<file path="config.mk">
export PLATFORM = asap7
export DESIGN_NAME = output_layer_collector
export DESIGN_NICKNAME = d
export VERILOG_FILES = /design/src/rtl/output_layer_collector_pkg.sv /design/src/rtl/output_layer_collector_acc_to_sign_mag.sv /design/src/rtl/output_layer_collector.sv
export SDC_FILE = /design/constraint.sdc
export NUM_CORES = 1
export LEC_CHECK = 0
export ABC_CLOCK_PERIOD_IN_PS = 950
export BUFFER_PORTS_ARGS = -buffer_cell BUFx2_ASAP7_75t_R
export CAP_MARGIN = 20
export CELL_PAD_IN_SITES_DETAIL_PLACEMENT = 1
export CELL_PAD_IN_SITES_GLOBAL_PLACEMENT = 1
export CORE_MARGIN = 2
export CORE_UTILIZATION = 45
export CORNER = WC
export DETAILED_ROUTE_END_ITERATION = 6
export GPL_ROUTABILITY_DRIVEN = 0
export PLACE_DENSITY_LB_ADDON = 0.1
export SYNTH_ARGS = -nofsm -noshare
export SYNTH_HDL_FRONTEND = slang
export SYNTH_HIERARCHICAL = 1
export SYNTH_MINIMUM_KEEP_SIZE = 0
export SYNTH_SLANG_ARGS = --single-unit
export TNS_END_PERCENT = 5
</file>
<file path="constraint.sdc">
# times in ps, capacitances in fF
create_clock -name clk -period 950 [get_ports clk]
set_input_delay 0 -clock clk [delete_from_list [all_inputs] [get_ports clk]]
set_output_delay 0 -clock clk [all_outputs]
set_load 1 [all_outputs]
</file>
<file path="src/rtl/output_layer_collector_pkg.sv">
// Shared types and constants for the output-layer collector and its converter.
package output_layer_collector_pkg;

  typedef enum logic [1:0] {
    ST_IDLE    = 2'd0,
    ST_COLLECT = 2'd1,
    ST_FULL    = 2'd2
  } state_e;

  localparam logic [15:0] SM_NEG_ZERO = 16'h8000;  // reserved downstream, never produced
  localparam logic [15:0] SM_POS_MAX  = 16'h7FFF;
  localparam logic [15:0] SM_NEG_MAX  = 16'hFFFF;

  localparam int unsigned N_OUT_DEFAULT  = 10;
  localparam int unsigned DATA_W_DEFAULT = 16;

endpackage

</file>
<file path="src/rtl/output_layer_collector_acc_to_sign_mag.sv">
// Combinational rescale, saturate and two's-complement to sign-magnitude conversion.
module acc_to_sign_mag
  import output_layer_collector_pkg::*;
#(
  parameter int unsigned ACC_W      = 32,
  parameter int unsigned FRAC_SHIFT = 8
) (
  input  logic [ACC_W-1:0]          acc,
  output logic [DATA_W_DEFAULT-1:0] sm
);

  localparam int unsigned MAG_W = DATA_W_DEFAULT - 1;
  localparam logic signed [ACC_W-1:0] POS_LIM = ACC_W'((1 << MAG_W) - 1);
  localparam logic signed [ACC_W-1:0] NEG_LIM = -POS_LIM;

  logic signed [ACC_W-1:0] s;

  // Clamp to +/-(2^15-1) so the magnitude always fits and -0 cannot appear.
  always_comb begin
    s = $signed(acc) >>> FRAC_SHIFT;
    if (s > POS_LIM)
      sm = SM_POS_MAX;
    else if (s < NEG_LIM)
      sm = SM_NEG_MAX;
    else if (s < 0)
      sm = {1'b1, MAG_W'(-s)};
    else
      sm = {1'b0, MAG_W'(s)};
  end

endmodule

</file>
<file path="src/rtl/output_layer_collector.sv">
// Collects N_OUT converted neuron words into a frame for the argmax stage.
module output_layer_collector
  import output_layer_collector_pkg::*;
#(
  parameter int unsigned N_OUT      = N_OUT_DEFAULT,
  parameter int unsigned DATA_W     = DATA_W_DEFAULT,
  parameter int unsigned ACC_W      = 32,
  parameter int unsigned FRAC_SHIFT = 8
) (
  input  logic                    clk,
  input  logic                    rst,
  input  logic                    start,
  input  logic                    in_valid,
  output logic                    in_ready,
  input  logic [ACC_W-1:0]        in_data,
  output logic                    out_valid,
  input  logic                    out_ready,
  output logic [N_OUT*DATA_W-1:0] out_data,
  output logic                    busy,
  output logic [3:0]              cnt_o
);

  localparam int unsigned CNT_W = 4;

  state_e                  state_q, state_d;
  logic [CNT_W-1:0]        cnt_q, cnt_d;
  logic [N_OUT*DATA_W-1:0] buf_q, buf_d;
  logic [DATA_W-1:0]       word;
  logic                    accept;

  acc_to_sign_mag #(
    .ACC_W      (ACC_W),
    .FRAC_SHIFT (FRAC_SHIFT)
  ) u_conv (
    .acc (in_data),
    .sm  (word)
  );

  assign in_ready  = (state_q == ST_COLLECT);
  assign out_valid = (state_q == ST_FULL);
  assign busy      = (state_q != ST_IDLE);
  assign cnt_o     = cnt_q;
  assign out_data  = buf_q;
  assign accept    = in_valid & in_ready;

  // Next-state: start overrides any handshake; neuron k lands in slot k (MSB-first).
  always_comb begin
    state_d = state_q;
    cnt_d   = cnt_q;
    buf_d   = buf_q;
    if (start) begin
      state_d = ST_COLLECT;
      cnt_d   = '0;
      buf_d   = '0;
    end else begin
      unique case (state_q)
        ST_COLLECT: begin
          if (accept) begin
            for (int unsigned k = 0; k < N_OUT; k++) begin
              if (cnt_q == CNT_W'(k))
                buf_d[(N_OUT-1-k)*DATA_W +: DATA_W] = word;
            end
            cnt_d = cnt_q + CNT_W'(1);
            if (cnt_q == CNT_W'(N_OUT-1))
              state_d = ST_FULL;
          end
        end
        ST_FULL: begin
          if (out_ready)
            state_d = ST_IDLE;
        end
        default: ;
      endcase
    end
  end

  // State, count and frame buffer registers.
  always_ff @(posedge clk or posedge rst) begin
    if (rst) begin
      state_q <= ST_IDLE;
      cnt_q   <= '0;
      buf_q   <= '0;
    end else begin
      state_q <= state_d;
      cnt_q   <= cnt_d;
      buf_q   <= buf_d;
    end
  end

endmodule

</file>
==> results.cfg, run 1 <==
[outcome]
status = completed

[finish]
drive_above_1_share = 0.320
fin_nets = 1288
area_delta_synth_final_pct = 20.1
finalNonFillerCells = 1388
diodes = 0

[drt]
m2Wirelength_mm = 1.39
wl_mm = 3.63
ant_nets = 0
m4_length_um = 420
wl_per_cell_um = 2.62
highest_layer = M5
first_pass_iters = 4
m3_length_mm = 1.71
first_iter_violations = 288
vias = 9852
drc = 0
vias_per_cell = 7.10

[clock_tree]
cts_buffers = 17
hold_buffers = 17
cts_root_buffer = BUFx4
clk_pin_slew_ps = 26
cts_sinks = 166
cts_buffer_depth = 2
cts_setup_buffers = 0
cts_tree = done
htreeDepth = 4
clock_latency_ps = 126

[logic_synthesis]
syn_area_per_cell_um2 = 0.141
synth_seq_cells = 166
synth_cell_type_count = 43
syn_area_um2 = 129
synthCells = 914
seq_area_frac_synth = 0.487
yosys_warnings = 33

[worst_setup_path]
critPathLaunchType = register
slowest_stage = DFFASRHQNx1
cp_cell_sequence = INVx5 -> AND4x1 -> NAND2x1 -> AO21x1
crit_type = reg2reg
end_kind = register
cp_num_buf_inv = 1
critPathTopFamily = simple AND/OR/NAND/NOR gates
worst-path-max-fanout = 19
critical_path_required_ps = 1064
critPathArrivalTime_ps = 618
critPathMaxStageDelay_ps = 151

[global_route]
grt_max_degree = 95
overflow = 0
grt_pass1_wl_mm = 5.41
grt_pass1_vias = 8786
gr-usage-all-layers = 0.0994

[sta]
setup-tns-final_ps = 0
min_period_ps = 504
rsz0062_at_grt = false
finalSetupViolations = 0
fin_skew_ps = 7.22
fmax_ghz = 1.99
timing.final.crit_share = 0.530
holdWs_ps = 4.08
worst_pin_slew_ps = 271
slew-limit-headroom = 0.152
hold_violations = 0
slew_viol_final = 0

[place]
dp.cells = 1339
place_hpwl_mm = 2.55
port_buffers = 195

[floorplanning]
die_h_um = 20.9
core_area_um2 = 282
die_w_um = 20.9
dieArea_um2 = 439
fp-row-count = 62
io_pins = 204
start_util = 0.458

[power_and_ir_drop]
power_leakage_uw = 1.86
ir_drop_v = 0.000821
powerDensity_mw_per_mm2 = 1830

[job]
max_cap_viol_count = 0

[min_path]
hold_path.class = in2reg
## routing by layer
metal,vias to the layer above,GRT usage
M1,3482,-
M2,5577,0.232
M4,122,0.0410
M5,0,0.0216
M6,0,0
M3,671,0.193
M7,-,0
## sequential cells by signal, summed over array words and instances (netlist names)
| name | cells |
|---|---|
| out_data | 160 |
| cnt_o | 4 |
| state_q | 2 |
## final timing paths
kind                            depth (start not counted)  slack, ps          start       endpoint
worst max-delay path                                    4        446       cnt_o[0]   out_data[12]
worst min-delay path                                    6          4    in_data[21]   out_data[77]
worst max register to register                          4        446       cnt_o[0]   out_data[12]
worst min register to register                          2        100  out_data[129]  out_data[129]
max in group asynchronous                               6        838            rst  out_data[101]
min in group asynchronous                               6          7            rst  out_data[121]
## cell usage after synthesis, drive strengths merged
library cell	number	area share
NOR2	35	0.024
AO21	64	0.046
OA21	37	0.029
AND3	52	0.035
AND2	26	0.019
AO22	2	0.0023
INV	168	0.058
TIEHI	1	0.00034
OR4	12	0.0096
XNOR2	7	0.0087
AND4	7	0.0060
OR2	3	0.0020
NAND3	2	0.0025
XOR2	7	0.0087
BUF	67	0.049
OR5	2	0.0018
DFFASRHQN	166	0.49
OA211	16	0.014
NAND2	31	0.023
OR3	102	0.069
OAI21	97	0.088
AO221	1	0.0012
OA31	3	0.0051
AOI21	2	0.0018
AND5	4	0.0077
## layout make-up
class                           count  area, um^2
Tie cell                          166        7.26
Tap cell                          124        3.62
Inverter                          168        7.58
Multi-Input combinational cell    512        52.4
Fill cell                        2089         127
Clock buffer                       23        4.14
Clock inverter                      9        1.02
Sequential cell                   166        62.9
Timing Repair Buffer              220        16.3
## stage by stage
stage | setup slack [ps] | area, um^2 | util | total power [uW]
after floorplan | 153 | 136 | - | 137
after global placement | 436 | 149 | 0.527 | 148
after detailed placement | 434 | 149 | 0.527 | 149
after CTS | 448 | 155 | 0.550 | 286
after global routing | 429 | 155 | 0.550 | 293
final | 446 | 155 | 0.550 | 284
## worst reg2reg max path, delay by kind of cell, from the launching register on
family	cells	stage delay (ps)
simple gates	2	247
flops	1	151
compound gates	1	61
buf+inv	1	34
## power by group
group	internal (uW)	leakage (uW)	switching (uW)	total [uW]
sequential	98.5	0.307	2.95	102
combinational	14.8	1.45	29.1	45.4
clock	73.4	0.0964	63.6	137
total	187	1.86	95.7	284
## kinds of logic after synthesis
family / synth area share
xor gates and xnor gates: 0.0174
buffers and inverters: 0.108
other: 0.000338
and+or+nand+nor: 0.200
AOI/OAI and AO/OA: 0.188
DFF: 0.487
## placed cells by master, fill, tap and decap left out, types with 5 or more instances in the layout
| master | n |
|---|---|
| NOR2x1 | 34 |
| OA211x2 | 16 |
| DFFASRHQNx1 | 166 |
| AO21x1 | 37 |
| OA21x2 | 37 |
| OR3x1 | 100 |
| AND3x1 | 52 |
| BUFx2 | 218 |
| NAND2x2 | 5 |
| XNOR2x2 | 7 |
| TIEHIx1 | 166 |
| INVx3 | 5 |
| AO21x2 | 27 |
| INVx1 | 161 |
| NAND2x1 | 26 |
| AND2x2 | 24 |
| OAI21x1 | 97 |
| XOR2x2 | 7 |
| BUFx10 | 17 |
| OR4x1 | 11 |
Note: power is estimated with default switching activity, not from simulation.
==> inputs of run 2 (changes only) <==
--- a/config.mk
+++ b/config.mk
@@ -5,7 +5,7 @@
 export SDC_FILE = /design/constraint.sdc
 export NUM_CORES = 1
 export LEC_CHECK = 0
-export ABC_CLOCK_PERIOD_IN_PS = 950
+export ABC_CLOCK_PERIOD_IN_PS = 510
 export BUFFER_PORTS_ARGS = -buffer_cell BUFx2_ASAP7_75t_R
 export CAP_MARGIN = 20
 export CELL_PAD_IN_SITES_DETAIL_PLACEMENT = 1
==> constraint.sdc (replaced) <==
# times in ps, capacitances in fF
create_clock -name clk -period 510 [get_ports clk]
set_input_delay 0 -clock clk [delete_from_list [all_inputs] [get_ports clk]]
set_output_delay 0 -clock clk [all_outputs]
set_load 1 [all_outputs]
==> run 2 against run 1 <==
Net effect: first-iteration DRC count up 26%; non-clock buffer count up 17; clock skew up 0.35 ps; cell count up 1.2%; highest routed layer unchanged.
==> results.cfg, run 2 (synthesis gave the netlist of run 1 again) <==
[clock_tree]
clk_pin_slew_ps = 25
cts_sinks = 166
htreeDepth = 4
clock_latency_ps = 125
cts_tree = done
cts_buffer_depth = 2
hold_buffers = 18
cts_root_buffer = BUFx4
cts_setup_buffers = 0
cts_buffers = 17

[finish]
multiInputGateArea_um2 = 52.4
postLayoutCellArea_um2 = 157
area_delta_synth_final_pct = 21.5
largest_register_ffs = 160
final_cell_mix = 228 x BUFx2, 166 x DFFASRHQNx1, 166 x TIEHIx1
drive_above_1_share = 0.329
fin_nets = 1305
seqCellArea_um2 = 62.9
fill_cells = 2136
diodes = 0
final_common_cell = BUFx2
fin_util = 0.557

[min_path]
hold_path.class = in2async

[drt]
drc = 0
wl_mm = 3.64
first_pass_iters = 4
ant_nets = 0
vias = 9970
vias_per_cell = 7.10
wl_per_cell_um = 2.59
first_iter_violations = 363
m3_length_mm = 1.76
m2Wirelength_mm = 1.37
m4_length_um = 412

[global_route]
gr-usage-all-layers = 0.0984
overflow = 0
grt_pass1_vias = 8946
grt_max_degree = 87
grt_pass1_wl_mm = 5.35

[floorplanning]
die_w_um = 20.9
die_h_um = 20.9
io_pins = 204
dieArea_um2 = 439
start_util = 0.458
core_area_um2 = 282
fp-row-count = 62

[sta]
finalSetupViolations = 0
fmax_ghz = 2.16
rsz0062_at_grt = false
slew-limit-headroom = 0.190
setup-tns-final_ps = 0
timing.final.crit_share = 0.909
fin_skew_ps = 7.57
hold_violations = 0
min_period_ps = 464
slew_viol_final = 0
worst_pin_slew_ps = 259

[power_and_ir_drop]
powerDensity_mw_per_mm2 = 3430
ir_drop_v = 0.00154
finalPower_uw = 538
power_leakage_uw = 1.90

[place]
port_buffers = 195
placed_area_um2 = 150
place_hpwl_mm = 2.63

[outcome]
status = completed

[worst_setup_path]
critPathLaunchType = register
r2r.worst_path.cells = 4
reg2reg_to = out_data[82]
critPathArrivalTime_ps = 577
worst-path-max-fanout = 16
end_kind = register
critical_path_required_ps = 624
regToRegSetupSlack_ps = 46
reg2reg_from = cnt_o[0]
crit_type = reg2reg

[job]
max_cap_viol_count = 0
-- run 2: cell types whose count changed in the layout (fill, tap and decap cells not counted) --
| cell | previous run | this run |
|---|---|---|
| BUFx10 | 17 | 16 |
| BUFx2 | 218 | 228 |
| BUFx3 | 1 | 4 |
| BUFx5 | 3 | 2 |
| BUFx6f | 0 | 3 |
| BUFx8 | 3 | 7 |
| INVx3 | 5 | 3 |
| INVx6 | 0 | 1 |
-- run 2: worst max-delay path by stage --
stage                            from      endpoint  slack (ps)  cells after the start
after floorplan              cnt_o[3]  out_data[16]         113                      5
after global placement    in_data[16]  out_data[40]          54                      9
after detailed placement  in_data[16]  out_data[40]          52                      9
after CTS                    cnt_o[3]  out_data[51]          54                      5
after global routing         cnt_o[3]  out_data[51]          37                      5
final                        cnt_o[0]  out_data[82]          46                      4
-- run 2: stage by stage --
step / std cells / setup slack (ps) / hold WS (ps)
after floorplan: 1079 / 113 / 24.9
final: 1405 / 46.5 / 4.21
after CTS: 1405 / 53.9 / 3.51
after detailed placement: 1355 / 51.7 / 55.5
after global routing: 1405 / 37.1 / 1.24
after global placement: 1355 / 54.3 / 54.9
-- run 2: cell type report --
| class | count | share of cell area |
|---|---|---|
| Multi-Input combinational cell | 512 | 0.334 |
| Timing Repair Buffer | 237 | 0.113 |
| Clock buffer | 24 | 0.0286 |
| Clock inverter | 8 | 0.00613 |
| Tap cell | 124 | 0.0230 |
| Sequential cell | 166 | 0.401 |
| Inverter | 168 | 0.0485 |
| Tie cell | 166 | 0.0463 |
-- run 2: worst max-delay path, stage by stage, from the launching register on --
cell	delay [ps]
DFFASRHQNx1	151
AND2x2	72
AND5x1	142
OR3x1	61
OAI21x1	19
-- run 2: power by group --
group          total (uW)  leakage, uW  internal [uW]  switching (uW)
clock network         264        0.103            147             117
logic                84.6         1.49           28.5            54.6
registers             190        0.307            184            5.73
total                 538         1.90            359             177
-- run 2: per-layer routing --
layer / share of wire / GRT usage / vias up
M1: - / - / 3516
M2: 0.38 / 0.227 / 5648
M3: 0.48 / 0.199 / 684
M4: 0.11 / 0.0370 / 122
M5: 0.026 / 0.0178 / 0
M6: 0 / 0 / 0
M7: 0 / 0 / -
